**src/rtl/uart_pkg.sv**
```systemverilog
// Shared definitions for the configurable UART receiver and its transmit successor:
// state encoding, parity modes and the data-width offset.
package uart_pkg;

    typedef enum logic [2:0] {
        IDLE      = 3'd0,
        START     = 3'd1,
        DATA      = 3'd2,
        PARITY    = 3'd3,
        STOP      = 3'd4,
        WAIT_HIGH = 3'd5
    } uart_state_t;

    localparam logic [1:0] PARITY_NONE = 2'b00;
    localparam logic [1:0] PARITY_EVEN = 2'b01;
    localparam logic [1:0] PARITY_ODD  = 2'b10;

    // dataBits encodes the word length minus this offset (00 = 5 bits).
    localparam int DATA_BITS_OFFSET = 5;

    // Mode 2'b11 is reserved and behaves as "no parity".
    function automatic logic parity_enabled(input logic [1:0] mode);
        return (mode == PARITY_EVEN) || (mode == PARITY_ODD);
    endfunction

endpackage

```
**src/rtl/uart_bit_timer.sv**
```systemverilog
// Bit-period delay counter: restart clears it, o_half/o_full flag the clock on which
// the incremented count reaches P/2 or P.
module uart_bit_timer #(
    parameter int CLOCK_SCALE_BITS = 16
) (
    input  logic                        clk,
    input  logic                        rst,
    input  logic                        i_restart,
    input  logic [CLOCK_SCALE_BITS-1:0] i_period,
    output logic                        o_half,
    output logic                        o_full
);

    localparam logic [CLOCK_SCALE_BITS-1:0] ONE = 1;

    logic [CLOCK_SCALE_BITS-1:0] r_count;
    logic [CLOCK_SCALE_BITS-1:0] w_next;

    assign w_next = r_count + ONE;

    // Greater-or-equal keeps degenerate periods (0..3) from ever waiting for a wrap.
    assign o_half = (w_next >= (i_period >> 1));
    assign o_full = (w_next >= i_period);

    always_ff @(posedge clk) begin
        if (rst || i_restart) begin
            r_count <= '0;
        end else begin
            r_count <= w_next;
        end
    end

endmodule

```
**src/rtl/uart_rx_config.sv**
```systemverilog
// Runtime-configurable UART receiver (5-8 data bits, none/even/odd parity, 1-2 stop bits).
// Define UART_RX_MAJORITY_EN to take each sample as a 2-of-3 vote over the last three clocks.
module uart_rx_config
    import uart_pkg::*;
#(
    parameter int CLOCK_SCALE_BITS = 16
) (
    input  logic                        clk,
    input  logic                        rst,
    input  logic                        enable,
    input  logic [CLOCK_SCALE_BITS-1:0] cyclesPerBit,
    input  logic [1:0]                  dataBits,
    input  logic [1:0]                  parityMode,
    input  logic                        stopBits,
    input  logic                        rx,
    output logic [7:0]                  dataOut,
    output logic                        dataAvailable,
    output logic                        parityError,
    output logic                        framingError,
    output logic                        breakDetect,
    output logic                        busy
);

    uart_state_t                 r_state;
    logic [CLOCK_SCALE_BITS-1:0] r_period;
    logic [1:0]                  r_nbits_m5;
    logic [1:0]                  r_parity_mode;
    logic                        r_two_stop;
    logic [7:0]                  r_shift;
    logic [2:0]                  r_bit_cnt;
    logic                        r_stop_idx;
    logic                        r_par_acc;
    logic                        r_par_err;
    logic                        r_all_zero;
    logic [7:0]                  r_data_out;
    logic                        r_data_avail;
    logic                        r_parity_error;
    logic                        r_framing_error;
    logic                        r_break;

    logic       w_sample;
    logic       w_sample_evt;
    logic       w_restart;
    logic       w_half;
    logic       w_full;
    logic [3:0] w_nbits;
    logic       w_last_data;
    logic       w_par_expected;
    logic [7:0] w_data_aligned;

`ifdef UART_RX_MAJORITY_EN
    logic [1:0] r_rx_hist;

    always_ff @(posedge clk) begin
        if (rst) begin
            r_rx_hist <= 2'b11;
        end else begin
            r_rx_hist <= {r_rx_hist[0], rx};
        end
    end

    // Vote over rx at the sample clock and the two clocks before it.
    assign w_sample = (rx & r_rx_hist[0]) | (rx & r_rx_hist[1]) | (r_rx_hist[0] & r_rx_hist[1]);
`else
    assign w_sample = rx;
`endif

    // NOTE: combinational outputs get a default before the case so no path infers a latch.
    always_comb begin
        w_sample_evt = 1'b0;
        case (r_state)
            START:              w_sample_evt = w_half;
            DATA, PARITY, STOP: w_sample_evt = w_full;
            default:            w_sample_evt = 1'b0;
        endcase
    end

    // The counter sits at zero while idle or waiting, and restarts on every sample.
    assign w_restart = (r_state == IDLE) || (r_state == WAIT_HIGH) || w_sample_evt;

    uart_bit_timer #(
        .CLOCK_SCALE_BITS(CLOCK_SCALE_BITS)
    ) u_bit_timer (
        .clk       (clk),
        .rst       (rst),
        .i_restart (w_restart),
        .i_period  (r_period),
        .o_half    (w_half),
        .o_full    (w_full)
    );

    assign w_nbits        = {2'b00, r_nbits_m5} + 4'(DATA_BITS_OFFSET);
    assign w_last_data    = (r_bit_cnt == 3'(w_nbits - 4'd1));
    assign w_par_expected = (r_parity_mode == PARITY_ODD) ? ~r_par_acc : r_par_acc;
    // Bits enter at the MSB, so a short word sits in the top of r_shift.
    assign w_data_aligned = r_shift >> (4'd8 - w_nbits);

    // NOTE: all state updates use non-blocking assignments so every branch sees pre-edge values.
    always_ff @(posedge clk) begin
        if (rst) begin
            r_state         <= IDLE;
            r_period        <= '0;
            r_nbits_m5      <= '0;
            r_parity_mode   <= PARITY_NONE;
            r_two_stop      <= 1'b0;
            r_shift         <= '0;
            r_bit_cnt       <= '0;
            r_stop_idx      <= 1'b0;
            r_par_acc       <= 1'b0;
            r_par_err       <= 1'b0;
            r_all_zero      <= 1'b0;
            r_data_out      <= '0;
            r_data_avail    <= 1'b0;
            r_parity_error  <= 1'b0;
            r_framing_error <= 1'b0;
            r_break         <= 1'b0;
        end else begin
            r_data_avail <= 1'b0;
            case (r_state)
                IDLE: begin
                    r_bit_cnt  <= '0;
                    r_stop_idx <= 1'b0;
                    if (enable && !rx) begin
                        r_period      <= cyclesPerBit;
                        r_nbits_m5    <= dataBits;
                        r_parity_mode <= parityMode;
                        r_two_stop    <= stopBits;
                        r_state       <= START;
                    end
                end
                START: begin
                    if (w_half) begin
                        if (w_sample) begin
                            r_state <= IDLE;
                        end else begin
                            r_shift    <= '0;
                            r_par_acc  <= 1'b0;
                            r_par_err  <= 1'b0;
                            r_all_zero <= 1'b1;
                            r_state    <= DATA;
                        end
                    end
                end
                DATA: begin
                    if (w_full) begin
                        r_shift    <= {w_sample, r_shift[7:1]};
                        r_par_acc  <= r_par_acc ^ w_sample;
                        r_all_zero <= r_all_zero & ~w_sample;
                        r_bit_cnt  <= r_bit_cnt + 3'd1;
                        if (w_last_data) begin
                            r_state <= parity_enabled(r_parity_mode) ? PARITY : STOP;
                        end
                    end
                end
                PARITY: begin
                    if (w_full) begin
                        r_par_err  <= (w_sample != w_par_expected);
                        r_all_zero <= r_all_zero & ~w_sample;
                        r_state    <= STOP;
                    end
                end
                STOP: begin
                    if (w_full) begin
                        // A low stop bit ends the frame at once; a high first stop waits for the second.
                        if (!w_sample || !r_two_stop || r_stop_idx) begin
                            r_data_avail    <= 1'b1;
                            r_data_out      <= w_data_aligned;
                            r_parity_error  <= r_par_err;
                            r_framing_error <= ~w_sample;
                            r_break         <= ~w_sample & ~r_stop_idx & r_all_zero;
                            r_state         <= w_sample ? IDLE : WAIT_HIGH;
                        end else begin
                            r_stop_idx <= 1'b1;
                        end
                    end
                end
                WAIT_HIGH: begin
                    if (rx) begin
                        r_state <= IDLE;
                    end
                end
                default: r_state <= IDLE;
            endcase
        end
    end

    assign dataOut       = r_data_out;
    assign dataAvailable = r_data_avail;
    assign parityError   = r_parity_error;
    assign framingError  = r_framing_error;
    assign breakDetect   = r_break;
    assign busy          = (r_state != IDLE);

endmodule

```
**config.mk**
```make
export PLATFORM = ihp-sg13g2
export DESIGN_NAME = uart_rx_config
export DESIGN_NICKNAME = d
export VERILOG_FILES = /design/src/rtl/uart_pkg.sv /design/src/rtl/uart_bit_timer.sv /design/src/rtl/uart_rx_config.sv
export SDC_FILE = /design/constraint.sdc
export NUM_CORES = 1
export LEC_CHECK = 0
export BUFFER_PORTS_ARGS = -buffer_cell sg13g2_buf_2
export CAP_MARGIN = 30
export CORE_ASPECT_RATIO = 1.5
export CORE_MARGIN = 35
export CORE_UTILIZATION = 35
export CTS_BUF_LIST = sg13g2_buf_4
export DETAILED_ROUTE_END_ITERATION = 12
export GPL_TIMING_DRIVEN = 0
export HOLD_SLACK_MARGIN = 0.05
export PLACE_DENSITY = 0.5
export SYNTH_ARGS = -nofsm -noshare
export SYNTH_HDL_FRONTEND = slang
export SYNTH_SLANG_ARGS = --single-unit
export TNS_END_PERCENT = 10
```
**constraint.sdc**
```tcl
create_clock -name clk -period 2.5 [get_ports clk]
set_input_delay 0.375 -clock clk [delete_from_list [all_inputs] [get_ports clk]]
set_output_delay 0.375 -clock clk [all_outputs]
set_load 0.01 [all_outputs]
```
==> run_summary.xml, run 1 <==
<?xml version="1.0" encoding="UTF-8"?>
<metrics>
  <group name="status">
    <metric name="outcome" unit="">finished, violations left</metric>
    <metric name="failed_checks" unit="">fanout limit, setup timing</metric>
  </group>
  <group name="die">
    <metric name="start_util" unit="%">36.0</metric>
    <metric name="core" unit="um^2">23400</metric>
    <metric name="rows" unit="">49</metric>
    <metric name="io-pin-count" unit="">38</metric>
    <metric name="die-height" unit="um">260</metric>
    <metric name="fp.dieArea" unit="um^2">51100</metric>
    <metric name="die_width" unit="um">197</metric>
    <metric name="tapcell.inserted" unit="">0</metric>
  </group>
  <group name="grt">
    <metric name="initial_antenna_violation_count" unit="">0</metric>
    <metric name="grt_start_max_net_pins" unit="">17</metric>
    <metric name="first_global_vias" unit="">4610</metric>
    <metric name="grt.overflow.total" unit="">0</metric>
    <metric name="gr-usage-all-layers" unit="%">5.35</metric>
    <metric name="wire_length_of_the_first_global_routing_pass" unit="um">31500</metric>
  </group>
  <group name="timing">
    <metric name="timing.final.crit_share" unit="%">103</metric>
    <metric name="slew_violations" unit="">0</metric>
    <metric name="timing.max_slew.rel_slack" unit="%">86.3</metric>
    <metric name="finClkSkew" unit="ps">7.45</metric>
    <metric name="pins_over_their_fanout_limit" unit="">1</metric>
    <metric name="worst_path_setup_slack_after_routing" unit="ps">-70.5</metric>
    <metric name="final.min_clock_period" unit="ps">2570</metric>
    <metric name="final-hold-violation-count" unit="">0</metric>
    <metric name="timing.hold.ws" unit="ps">249</metric>
    <metric name="grt_setup_unrepaired" unit="">yes</metric>
    <metric name="worst_pin_slew" unit="ps">343</metric>
    <metric name="setup_viol" unit="">13</metric>
    <metric name="final.setup.tns" unit="ps">-578</metric>
    <metric name="timing.fmax" unit="GHz">0.389</metric>
  </group>
  <group name="critical_path">
    <metric name="path_common_cell" unit="">buf_8</metric>
    <metric name="r2r_slack" unit="ps">-70</metric>
    <metric name="critical-path-max-stage-delay" unit="ps">240</metric>
    <metric name="start_kind" unit="">register</metric>
    <metric name="timing.reg2reg.worst_path_depth" unit="">19</metric>
    <metric name="cp-startpoint" unit="">u_bit_timer.r_count[3]$_SDFF_PP0_</metric>
    <metric name="critPathMaxFanout" unit="">8</metric>
    <metric name="cp.required" unit="ps">2670</metric>
    <metric name="crit_slowest_cell" unit="">a221oi_1</metric>
    <metric name="critPathCaptureType" unit="">register</metric>
    <metric name="kind_of_critical_path" unit="">register to register</metric>
    <metric name="worst_r2r_startpoint" unit="">u_bit_timer.r_count[3]$_SDFF_PP0_</metric>
    <metric name="crit_arrival" unit="ps">2740</metric>
    <metric name="critical_path.cell_chain" unit="">nand4_1 -&gt; buf_4 -&gt; buf_2 -&gt; buf_8 -&gt; or3_1 -&gt; nor2_2 -&gt; xor2_1 -&gt; a221oi_1 -&gt; and2_1 -&gt; a21oi_2 -&gt; nand2b_1 -&gt; buf_8 -&gt; buf_16 -&gt; a21o_1 -&gt; a221oi_1 -&gt; buf_2 -&gt; buf_8 -&gt; buf_16 -&gt; and2_1</metric>
    <metric name="critical_r2r_capture" unit="">u_bit_timer.r_count[6]$_SDFF_PP0_</metric>
    <metric name="crit_path_end" unit="">u_bit_timer.r_count[6]$_SDFF_PP0_</metric>
  </group>
  <group name="yosys">
    <metric name="synth-seq-cells" unit="">67</metric>
    <metric name="post_synth_inst_count" unit="">607</metric>
    <metric name="yosys.cell_types.count" unit="">35</metric>
    <metric name="cell_area_after_synthesis" unit="um^2">8410</metric>
    <metric name="synth.yosys.warnings" unit="">1</metric>
    <metric name="syn_area_per_cell" unit="um^2">13.9</metric>
    <metric name="synth_sequential_area_ratio" unit="%">39.0</metric>
    <metric name="dominantRegCellSynth" unit="">dfrbpq_1</metric>
  </group>
  <group name="place">
    <metric name="postPlaceCellArea" unit="um^2">9450</metric>
    <metric name="post-place-cells" unit="">741</metric>
    <metric name="place_ws" unit="ps">-708</metric>
    <metric name="dp.final_hpwl" unit="um">15700</metric>
    <metric name="port_buffers" unit="">36</metric>
    <metric name="place.gp.congestion" unit="">0.489</metric>
  </group>
  <group name="drt">
    <metric name="firstDrtPassIters" unit="">5</metric>
    <metric name="avgViaCountPerCell" unit="">5.85</metric>
    <metric name="detailedRoute.firstIterationViolations" unit="">382</metric>
    <metric name="vias" unit="">4947</metric>
    <metric name="detail_route.drc_violations" unit="">0</metric>
    <metric name="wl_per_cell" unit="um">24.6</metric>
    <metric name="metal4RoutedLength" unit="um">1170</metric>
    <metric name="wl_metal2" unit="um">12300</metric>
    <metric name="antenna_violating_nets_post_route" unit="">0</metric>
    <metric name="route.final.wire_length" unit="um">20800</metric>
    <metric name="route.metal3.wl" unit="um">7350</metric>
  </group>
  <group name="cells_and_area">
    <metric name="fin_nets" unit="">860</metric>
    <metric name="layout.filler_cells" unit="">1520</metric>
    <metric name="post_route_cells_drive_above_1_share" unit="%">12.6</metric>
    <metric name="finalCoreUtilization" unit="%">45.1</metric>
    <metric name="finish.instance_area" unit="um^2">10600</metric>
    <metric name="final_cell_count_no_fill" unit="">846</metric>
    <metric name="synthToLayoutAreaGrowth" unit="%">25.4</metric>
    <metric name="antenna_cells_inserted" unit="">0</metric>
  </group>
  <group name="clock_network">
    <metric name="clk_pin_slew_worst_paths" unit="ps">50</metric>
    <metric name="ctsHtreeMaxLevel" unit="">4</metric>
    <metric name="cts.root.buffer_cell" unit="">buf_4</metric>
    <metric name="tritoncts_clock_tree" unit="">built</metric>
    <metric name="ctsHoldBuffers" unit="">0</metric>
    <metric name="cts_made_buffers" unit="">17</metric>
    <metric name="clock_sinks" unit="">67</metric>
    <metric name="clk_latency" unit="ps">300</metric>
    <metric name="buffer_levels_on_the_longest_clock_path" unit="">2</metric>
  </group>
  <group name="power_and_ir_drop">
    <metric name="fin_total_pwr" unit="mW">2.82</metric>
    <metric name="power_density" unit="nW/um^2">268</metric>
    <metric name="ir_worst_vdd" unit="mV">15.6</metric>
    <metric name="total_leakage_power" unit="nW">832</metric>
  </group>
  <group name="run">
    <metric name="max_cap_violations" unit="">0</metric>
  </group>
  <group name="hold_path">
    <metric name="worst_hold_path_type" unit="">primary input to register</metric>
  </group>
</metrics>
routing by layer:
metal	track usage, %	up-vias	part of all wire [%]
Metal1	-	2524	-
Metal2	15.3	2232	59
Metal3	6.75	191	35
Metal4	0.191	0	5.6
Metal5	0	-	0
cell usage after synthesis, types with 8 or more instances:
| master | n | area (um^2) |
|---|---|---|
| mux2_1 | 10 | 181 |
| nand3_1 | 14 | 127 |
| a21o_1 | 13 | 165 |
| and2_1 | 17 | 154 |
| nand4_1 | 12 | 131 |
| nor2b_1 | 19 | 172 |
| dfrbpq_1 | 67 | 3280 |
| and3_1 | 8 | 102 |
| xnor2_1 | 16 | 232 |
| o21ai_1 | 39 | 354 |
| buf_1 | 44 | 319 |
| nand2_1 | 86 | 624 |
| nor3_1 | 13 | 118 |
| inv_1 | 28 | 152 |
| nand2b_1 | 27 | 245 |
| a22oi_1 | 22 | 239 |
| a21oi_1 | 65 | 590 |
| nor2_1 | 39 | 283 |
| a221oi_1 | 14 | 203 |
final cells by class:
cell class | instances | area [um^2] | area share (%)
plain buffers | 54 | 503 | 4.76
clock buffers | 17 | 247 | 2.34
clock inverters | 13 | 70.8 | 0.671
inverters | 28 | 152 | 1.44
multi-input cells | 450 | 4450 | 42.1
flip-flops and latches | 67 | 3290 | 31.2
tie cells | 67 | 486 | 4.61
repair buffers | 150 | 1360 | 12.8
power by group:
| group | switching (mW) | internal [mW] | total (mW) |
|---|---|---|---|
| Sequential | 0.0253 | 1.52 | 1.55 |
| Clock | 0.290 | 0.263 | 0.554 |
| Combinational | 0.396 | 0.324 | 0.720 |
kinds of logic (layout without fill, tap and decap cells):
| kind of cell | Yosys count | after routing | share of synthesized area [%] |
|---|---|---|---|
| xor+xnor | 23 | 23 | 3.97 |
| compound gates | 154 | 154 | 18.6 |
| mux | 11 | 11 | 2.61 |
| buf+inv | 89 | 262 | 8.63 |
| other cells | 1 | 67 | 0.0863 |
| flops | 67 | 67 | 39.0 |
| simple gates | 262 | 262 | 27.1 |
layout by cell type, fill, tap and decap left out, drive strengths merged:
master / count
a21o: 13
a21oi: 66
a221oi: 14
a22oi: 22
and2: 17
and3: 8
and4: 3
buf: 221
dfrbpq: 67
inv: 41
mux2: 10
mux4: 1
nand2: 87
nand2b: 27
nand3: 14
nand3b: 2
nand4: 12
nor2: 39
nor2b: 21
nor3: 15
nor4: 7
o21ai: 39
or2: 6
or3: 2
or4: 2
tiehi: 67
xnor2: 16
xor2: 7
critical path, delay by kind of cell, from the launching register on:
| kind | cells | cell delay (ps) |
|---|---|---|
| compound gates | 4 | 640 |
| buf+inv | 8 | 740 |
| simple gates | 6 | 770 |
| flops | 1 | 200 |
| xor+xnor | 1 | 90 |
how the worst min path moves through the flow:
stage / end / slack, ps / depth (start not counted) / startpoint
floorplan: r_all_zero$_SDFFE_PP0P_ / 280 / 2 / r_all_zero$_SDFFE_PP0P_
global placement: dataOut[4]$_SDFFE_PP0P_ / 290 / 2 / dataOut[4]$_SDFFE_PP0P_
detailed placement: dataOut[4]$_SDFFE_PP0P_ / 290 / 2 / dataOut[4]$_SDFFE_PP0P_
CTS: r_period[2]$_SDFFE_PP0P_ / 220 / 3 / cyclesPerBit[2]
global route: r_period[2]$_SDFFE_PP0P_ / 210 / 3 / cyclesPerBit[2]
finish: r_period[14]$_SDFFE_PP0P_ / 250 / 3 / cyclesPerBit[14]
flip-flops by register name, indices dropped and copies added (netlist names), 2 cells and up:
signal and count:
r_parity_mode 2, u_bit_timer.r_count 16, r_bit_cnt 3, r_state 3
r_nbits_m5 2, dataOut 8, r_period 16, r_shift 8
timing repair:
item | 4_1_cts | 5_1_grt
setup buffers | 55 | 41
pin swaps | 18 | 27
setup endpoints to repair | 43 | 37
resized for setup | 29 | 27
(Power assumes the default switching activity.)
==> inputs of run 2 (changes only) <==
--- a/config.mk
+++ b/config.mk
@@ -7,8 +7,6 @@
 export LEC_CHECK = 0
 export BUFFER_PORTS_ARGS = -buffer_cell sg13g2_buf_2
 export CAP_MARGIN = 30
-export CORE_ASPECT_RATIO = 1.5
-export CORE_MARGIN = 35
 export CORE_UTILIZATION = 35
 export CTS_BUF_LIST = sg13g2_buf_4
 export DETAILED_ROUTE_END_ITERATION = 12
==> run 2 against run 1 <==
Effect of this change:
- the run still ends with fanout limit, setup timing unresolved
- register-to-register slack improved by 30 ps
- cell count shrank 3.2%
- core utilization shrank 0.33 points
- clock-buffer cell count stayed put
- die area is 29% lower
- non-clock buffer count decreased by 27
- sequential power hardly changed
- total power fell by 0.59%
- sequential cell count unchanged
- critical endpoint is now u_bit_timer.r_count[12]$_SDFF_PP0_
==> run_summary.xml, run 2 (same netlist as run 1, synthesis figures left out) <==
<?xml version="1.0" encoding="UTF-8"?>
<metrics>
  <group name="status">
    <metric name="outcome" unit="">finished, violations left</metric>
    <metric name="failed_checks" unit="">fanout limit, setup timing</metric>
  </group>
  <group name="die">
    <metric name="fp.dieArea" unit="um^2">36100</metric>
    <metric name="tapcell.inserted" unit="">0</metric>
    <metric name="die-height" unit="um">190</metric>
    <metric name="start_util" unit="%">36.0</metric>
    <metric name="rows" unit="">40</metric>
    <metric name="io-pin-count" unit="">38</metric>
    <metric name="core" unit="um^2">23400</metric>
    <metric name="die_width" unit="um">190</metric>
  </group>
  <group name="critical_path">
    <metric name="cp.required" unit="ps">2680</metric>
    <metric name="cp-startpoint" unit="">u_bit_timer.r_count[5]$_SDFF_PP0_</metric>
    <metric name="start_kind" unit="">register</metric>
    <metric name="crit_arrival" unit="ps">2720</metric>
    <metric name="critPathMaxFanout" unit="">8</metric>
    <metric name="worst_r2r_startpoint" unit="">u_bit_timer.r_count[5]$_SDFF_PP0_</metric>
    <metric name="critPathCaptureType" unit="">register</metric>
    <metric name="kind_of_critical_path" unit="">register to register</metric>
  </group>
  <group name="cells_and_area">
    <metric name="synthToLayoutAreaGrowth" unit="%">24.4</metric>
    <metric name="post_route_cells_drive_above_1_share" unit="%">14.0</metric>
    <metric name="regArea" unit="um^2">3290</metric>
    <metric name="antenna_cells_inserted" unit="">0</metric>
    <metric name="layout_commonest_cell" unit="">buf_1</metric>
    <metric name="biggestRegsByFlops" unit="">r_period (16), u_bit_timer.r_count (16)</metric>
    <metric name="fin_nets" unit="">833</metric>
    <metric name="final_cell_count_no_fill" unit="">819</metric>
    <metric name="layout.filler_cells" unit="">1498</metric>
    <metric name="multi_input_area" unit="um^2">4480</metric>
    <metric name="finalCoreUtilization" unit="%">44.8</metric>
    <metric name="final_cell_mix" unit="">buf_1, nand2_1, tiehi, dfrbpq_1, a21oi_1</metric>
  </group>
  <group name="timing">
    <metric name="timing.final.crit_share" unit="%">102</metric>
    <metric name="timing.fmax" unit="GHz">0.393</metric>
    <metric name="slew_violations" unit="">0</metric>
    <metric name="setup_viol" unit="">14</metric>
    <metric name="timing.max_slew.rel_slack" unit="%">86.6</metric>
    <metric name="pins_over_their_fanout_limit" unit="">1</metric>
    <metric name="final-hold-violation-count" unit="">0</metric>
    <metric name="worst_pin_slew" unit="ps">337</metric>
    <metric name="final.min_clock_period" unit="ps">2540</metric>
    <metric name="worst_path_setup_slack_after_routing" unit="ps">-43.5</metric>
    <metric name="finClkSkew" unit="ps">8.68</metric>
    <metric name="grt_setup_unrepaired" unit="">yes</metric>
  </group>
  <group name="drt">
    <metric name="wl_metal2" unit="um">10100</metric>
    <metric name="routed.top_layer" unit="">Metal5</metric>
    <metric name="detailedRoute.firstIterationViolations" unit="">251</metric>
    <metric name="firstDrtPassIters" unit="">4</metric>
    <metric name="avgViaCountPerCell" unit="">5.83</metric>
    <metric name="vias" unit="">4772</metric>
    <metric name="route.metal3.wl" unit="um">8290</metric>
    <metric name="route.final.wire_length" unit="um">19200</metric>
    <metric name="detail_route.drc_violations" unit="">0</metric>
    <metric name="metal4RoutedLength" unit="um">814</metric>
    <metric name="wl_per_cell" unit="um">23.4</metric>
    <metric name="antenna_violating_nets_post_route" unit="">0</metric>
  </group>
  <group name="power_and_ir_drop">
    <metric name="ir_worst_vdd" unit="mV">4.29</metric>
    <metric name="power_density" unit="nW/um^2">268</metric>
    <metric name="total_leakage_power" unit="nW">841</metric>
  </group>
  <group name="hold_path">
    <metric name="hold_path_startpoint" unit="">cyclesPerBit[2]</metric>
    <metric name="worst_hold_path_type" unit="">primary input to register</metric>
  </group>
  <group name="clock_network">
    <metric name="buffer_levels_on_the_longest_clock_path" unit="">2</metric>
    <metric name="tritoncts_clock_tree" unit="">built</metric>
    <metric name="clk_pin_slew_worst_paths" unit="ps">50</metric>
    <metric name="cts_made_buffers" unit="">17</metric>
    <metric name="cts.root.buffer_cell" unit="">buf_4</metric>
    <metric name="clk_latency" unit="ps">300</metric>
    <metric name="ctsHtreeMaxLevel" unit="">4</metric>
    <metric name="ctsHoldBuffers" unit="">0</metric>
    <metric name="clock_sinks" unit="">67</metric>
  </group>
  <group name="place">
    <metric name="place.gp.congestion" unit="">0.497</metric>
    <metric name="dp.final_hpwl" unit="um">14400</metric>
    <metric name="port_buffers" unit="">36</metric>
    <metric name="post-place-cells" unit="">741</metric>
  </group>
  <group name="grt">
    <metric name="first_global_vias" unit="">4856</metric>
    <metric name="gr-usage-all-layers" unit="%">7.40</metric>
    <metric name="grt_start_max_net_pins" unit="">17</metric>
    <metric name="grt.overflow.total" unit="">0</metric>
    <metric name="wire_length_of_the_first_global_routing_pass" unit="um">30700</metric>
    <metric name="initial_antenna_violation_count" unit="">0</metric>
  </group>
  <group name="run">
    <metric name="max_cap_violations" unit="">0</metric>
  </group>
</metrics>
-- run 2: changes by cell type in the layout (fill, tap and decap cells not counted), moves of 3 or more --
cell      delta
dfrbpq_1     +4
buf_8        +3
dfrbpq_2     -4
a21oi_1      -4
buf_1       -31
a21oi_2      +4
-- run 2: power by group --
part	switching [mW]	internal (mW)
clock network	0.289	0.263
registers	0.0256	1.52
logic	0.393	0.312
total	0.708	2.10
-- run 2: final cells by class --
| class | count | share of cell area, % |
|---|---|---|
| Inverter | 28 | 1.46 |
| Clock buffer | 17 | 2.36 |
| Sequential cell | 67 | 31.4 |
| Timing Repair Buffer | 122 | 11.5 |
| Buffer | 55 | 5.18 |
| Clock inverter | 13 | 0.676 |
| Tie cell | 67 | 4.64 |
| Multi-Input combinational cell | 450 | 42.8 |
-- run 2: per-layer routing --
layer   vias up  GRT usage (%)
Metal1     2465              -
Metal2     2147           19.1
Metal3      156           11.2
Metal4        4          0.111
Metal5        -              0
-- run 2: final timing paths --
path	endpoint	slack, ps	cells past startpoint
setup reg to reg	u_bit_timer.r_count[12]$_SDFF_PP0_	-40	19
hold reg to reg	dataOut[2]$_SDFFE_PP0P_	300	2
hold / removal	r_period[2]$_SDFFE_PP0P_	240	3
setup / recovery	u_bit_timer.r_count[12]$_SDFF_PP0_	-40	19
-- run 2: through the flow --
| step | setup TNS (ps) | setup slack (ps) | hold WS (ps) | total power, mW | area (um^2) |
|---|---|---|---|---|---|
| finish | -272 | -43.5 | 240 | 2.81 | 10500 |
| global route | -5280 | -235 | 208 | 2.96 | 10500 |
| CTS | -8.96 | -7.01 | 223 | 2.79 | 10200 |
| detailed placement | -11960 | -637 | 289 | 2.16 | 9450 |
| global placement | -717 | -86.0 | 283 | 2.13 | 9220 |
| floorplan | 0 | 330 | 278 | 1.98 | 8890 |
-- run 2: worst max-delay path: stages (launching register included) --
cell and delay [ps]:
dfrbpq_2 200, buf_8 70, buf_8 70, nand4_1 80, buf_2 120, or3_1 210
nor2_2 80, xor2_1 110, a221oi_1 240, and2_1 140, a21oi_2 80, buf_1 80
a21o_1 150, buf_8 100, a21o_1 130, a221oi_1 180, buf_2 130, buf_8 80
buf_16 70, nor2b_2 90
-- run 2: what timing repair did --
action                     CTS  global route
resized for setup           35            31
setup endpoints to repair   43            41
pin swaps                   22            32
setup buffers               38            21
==> inputs of run 3 (changes only) <==
--- a/config.mk
+++ b/config.mk
@@ -7,12 +7,13 @@
 export LEC_CHECK = 0
 export BUFFER_PORTS_ARGS = -buffer_cell sg13g2_buf_2
 export CAP_MARGIN = 30
+export CORE_MARGIN = 20
 export CORE_UTILIZATION = 35
 export CTS_BUF_LIST = sg13g2_buf_4
 export DETAILED_ROUTE_END_ITERATION = 12
 export GPL_TIMING_DRIVEN = 0
 export HOLD_SLACK_MARGIN = 0.05
-export PLACE_DENSITY = 0.5
+export PLACE_DENSITY = 0.52
 export SYNTH_ARGS = -nofsm -noshare
 export SYNTH_HDL_FRONTEND = slang
 export SYNTH_SLANG_ARGS = --single-unit
==> run 3 against run 2 <==
Effect of this change:
- the flow still finishes with violations (fanout limit, setup timing)
- largest cell class unchanged
- highest routed layer unchanged
- sequential cell count stayed put
- setup slack better by 27 ps
- sequential share of layout area is 0.54 points higher
- core utilization is 0.80 points lower
==> run_summary.xml, run 3 (same netlist as run 1, synthesis figures left out) <==
<?xml version="1.0" encoding="UTF-8"?>
<metrics>
  <group name="status">
    <metric name="outcome" unit="">finished, violations left</metric>
    <metric name="failed_checks" unit="">fanout limit, setup timing</metric>
  </group>
  <group name="timing">
    <metric name="worst_pin_slew" unit="ps">315</metric>
    <metric name="timing.max_slew.rel_slack" unit="%">87.4</metric>
    <metric name="final.setup.tns" unit="ps">-22.4</metric>
    <metric name="timing.final.crit_share" unit="%">101</metric>
    <metric name="finClkSkew" unit="ps">9.84</metric>
    <metric name="pins_over_their_fanout_limit" unit="">1</metric>
    <metric name="slew_violations" unit="">0</metric>
    <metric name="worst_path_setup_slack_after_routing" unit="ps">-16.2</metric>
    <metric name="timing.fmax" unit="GHz">0.397</metric>
    <metric name="final.min_clock_period" unit="ps">2520</metric>
    <metric name="grt_setup_unrepaired" unit="">yes</metric>
    <metric name="timing.hold.ws" unit="ps">248</metric>
    <metric name="final-hold-violation-count" unit="">0</metric>
    <metric name="setup_viol" unit="">5</metric>
  </group>
  <group name="cells_and_area">
    <metric name="finalCoreUtilization" unit="%">44.0</metric>
    <metric name="antenna_cells_inserted" unit="">0</metric>
    <metric name="post_route_cells_drive_above_1_share" unit="%">12.5</metric>
    <metric name="multi_input_area" unit="um^2">4440</metric>
    <metric name="synthToLayoutAreaGrowth" unit="%">22.2</metric>
    <metric name="regArea" unit="um^2">3280</metric>
    <metric name="layout.filler_cells" unit="">1491</metric>
    <metric name="biggestRegsByFlops" unit="">r_period (16), u_bit_timer.r_count (16)</metric>
    <metric name="layout_commonest_cell" unit="">buf_1</metric>
    <metric name="fin_nets" unit="">825</metric>
    <metric name="final_cell_mix" unit="">buf_1, nand2_1, dfrbpq_1, tiehi, a21oi_1</metric>
    <metric name="final_cell_count_no_fill" unit="">811</metric>
    <metric name="finish.instance_area" unit="um^2">10300</metric>
  </group>
  <group name="grt">
    <metric name="initial_antenna_violation_count" unit="">0</metric>
    <metric name="gr-usage-all-layers" unit="%">6.69</metric>
    <metric name="grt_start_max_net_pins" unit="">17</metric>
    <metric name="grt.overflow.total" unit="">0</metric>
    <metric name="first_global_vias" unit="">4730</metric>
    <metric name="wire_length_of_the_first_global_routing_pass" unit="um">29600</metric>
  </group>
  <group name="place">
    <metric name="postPlaceCellArea" unit="um^2">9450</metric>
    <metric name="dp.final_hpwl" unit="um">14200</metric>
    <metric name="place_ws" unit="ps">-600</metric>
    <metric name="place.gp.congestion" unit="">0.497</metric>
    <metric name="post-place-cells" unit="">741</metric>
    <metric name="port_buffers" unit="">36</metric>
  </group>
  <group name="clock_network">
    <metric name="clk_pin_slew_worst_paths" unit="ps">50</metric>
    <metric name="clock_sinks" unit="">67</metric>
    <metric name="cts_made_buffers" unit="">17</metric>
    <metric name="clk_latency" unit="ps">300</metric>
    <metric name="cts.root.buffer_cell" unit="">buf_4</metric>
    <metric name="ctsHoldBuffers" unit="">0</metric>
    <metric name="ctsHtreeMaxLevel" unit="">4</metric>
    <metric name="tritoncts_clock_tree" unit="">built</metric>
    <metric name="buffer_levels_on_the_longest_clock_path" unit="">2</metric>
  </group>
  <group name="die">
    <metric name="io-pin-count" unit="">38</metric>
    <metric name="tapcell.inserted" unit="">0</metric>
    <metric name="core" unit="um^2">23400</metric>
    <metric name="fp.dieArea" unit="um^2">38000</metric>
    <metric name="die-height" unit="um">195</metric>
    <metric name="rows" unit="">40</metric>
    <metric name="start_util" unit="%">36.0</metric>
    <metric name="die_width" unit="um">195</metric>
  </group>
  <group name="critical_path">
    <metric name="cp.required" unit="ps">2670</metric>
    <metric name="critical_r2r_capture" unit="">u_bit_timer.r_count[11]$_SDFF_PP0_</metric>
    <metric name="kind_of_critical_path" unit="">register to register</metric>
    <metric name="r2r_slack" unit="ps">-20</metric>
    <metric name="critPathCaptureType" unit="">register</metric>
    <metric name="timing.reg2reg.worst_path_depth" unit="">20</metric>
    <metric name="crit_path_end" unit="">u_bit_timer.r_count[11]$_SDFF_PP0_</metric>
    <metric name="cp-startpoint" unit="">u_bit_timer.r_count[2]$_SDFF_PP0_</metric>
    <metric name="worst_r2r_startpoint" unit="">u_bit_timer.r_count[2]$_SDFF_PP0_</metric>
    <metric name="start_kind" unit="">register</metric>
    <metric name="critPathMaxFanout" unit="">8</metric>
    <metric name="crit_arrival" unit="ps">2690</metric>
  </group>
  <group name="drt">
    <metric name="detail_route.drc_violations" unit="">0</metric>
    <metric name="vias" unit="">4701</metric>
    <metric name="detailedRoute.firstIterationViolations" unit="">211</metric>
    <metric name="route.final.wire_length" unit="um">18800</metric>
    <metric name="wl_per_cell" unit="um">23.2</metric>
    <metric name="antenna_violating_nets_post_route" unit="">0</metric>
    <metric name="avgViaCountPerCell" unit="">5.80</metric>
    <metric name="firstDrtPassIters" unit="">4</metric>
  </group>
  <group name="hold_path">
    <metric name="worst_hold_path_type" unit="">primary input to register</metric>
  </group>
  <group name="power_and_ir_drop">
    <metric name="ir_worst_vdd" unit="mV">5.18</metric>
    <metric name="power_density" unit="nW/um^2">271</metric>
    <metric name="total_leakage_power" unit="nW">852</metric>
    <metric name="fin_total_pwr" unit="mW">2.79</metric>
  </group>
  <group name="run">
    <metric name="max_cap_violations" unit="">0</metric>
  </group>
</metrics>
[run 3: changes by cell type in the layout (fill, tap and decap cells not counted), moves of 2 or more]
cell	delta
and3_2	-2
a21oi_1	+2
buf_4	+5
buf_1	-4
a21oi_2	-2
dfrbpq_2	-2
dfrbpq_1	+2
buf_8	-5
buf_2	-3
and3_1	+2
[run 3: power breakdown]
| group | internal (mW) | switching, mW |
|---|---|---|
| registers | 1.52 | 0.0263 |
| logic | 0.298 | 0.383 |
| clock network | 0.263 | 0.297 |
[run 3: final cells by class]
| cell class | instances | area share (%) |
|---|---|---|
| Sequential cell | 67 | 31.9 |
| Multi-Input combinational cell | 450 | 43.2 |
| Buffer | 57 | 5.40 |
| Timing Repair Buffer | 112 | 10.2 |
| Clock inverter | 13 | 0.688 |
| Inverter | 28 | 1.48 |
| Clock buffer | 17 | 2.40 |
| Tie cell | 67 | 4.73 |
[run 3: how the worst min path moves through the flow]
stage                             start                         to  slack [ps]  cells after the start
2_1_floorplan   r_all_zero$_SDFFE_PP0P_    r_all_zero$_SDFFE_PP0P_         280                      2
3_3_place_gp   breakDetect$_SDFFE_PP0P_   breakDetect$_SDFFE_PP0P_         280                      2
3_5_place_dp    dataOut[6]$_SDFFE_PP0P_    dataOut[6]$_SDFFE_PP0P_         290                      2
4_1_cts                 cyclesPerBit[4]   r_period[4]$_SDFFE_PP0P_         220                      3
5_1_grt                cyclesPerBit[10]  r_period[10]$_SDFFE_PP0P_         200                      3
6_report               cyclesPerBit[15]  r_period[15]$_SDFFE_PP0P_         250                      3
[run 3: critical path, stage by stage (launching register included)]
cell and delay (ps):
dfrbpq_1 200, buf_8 70, buf_1 70, and4_2 180, buf_2 100, buf_4 120, nand2_2 80, a221oi_1 160
nand4_1 160, a21oi_2 110, or3_1 130, a21oi_2 80, nand2b_1 100, buf_4 90, buf_8 80, a21o_1 130
a221oi_1 180, buf_2 140, buf_8 80, buf_16 70, nor2b_2 80
[run 3: layer usage]
| layer | GRT usage [%] | wire length (um) | share of wire (%) |
|---|---|---|---|
| Metal5 | 0 | 12 | 0.064 |
| Metal3 | 10.5 | 8300 | 44 |
| Metal4 | 0.151 | 629 | 3.3 |
| Metal2 | 16.8 | 9860 | 52 |
[run 3: repair_timing]
action                                  CTS  global route
setup buffers                            29            17
resized for setup                        24            18
gates cloned                              0             0
pin swaps                                17            16
hold endpoints to repair                  0             0
endpoints found under the setup margin   43            37
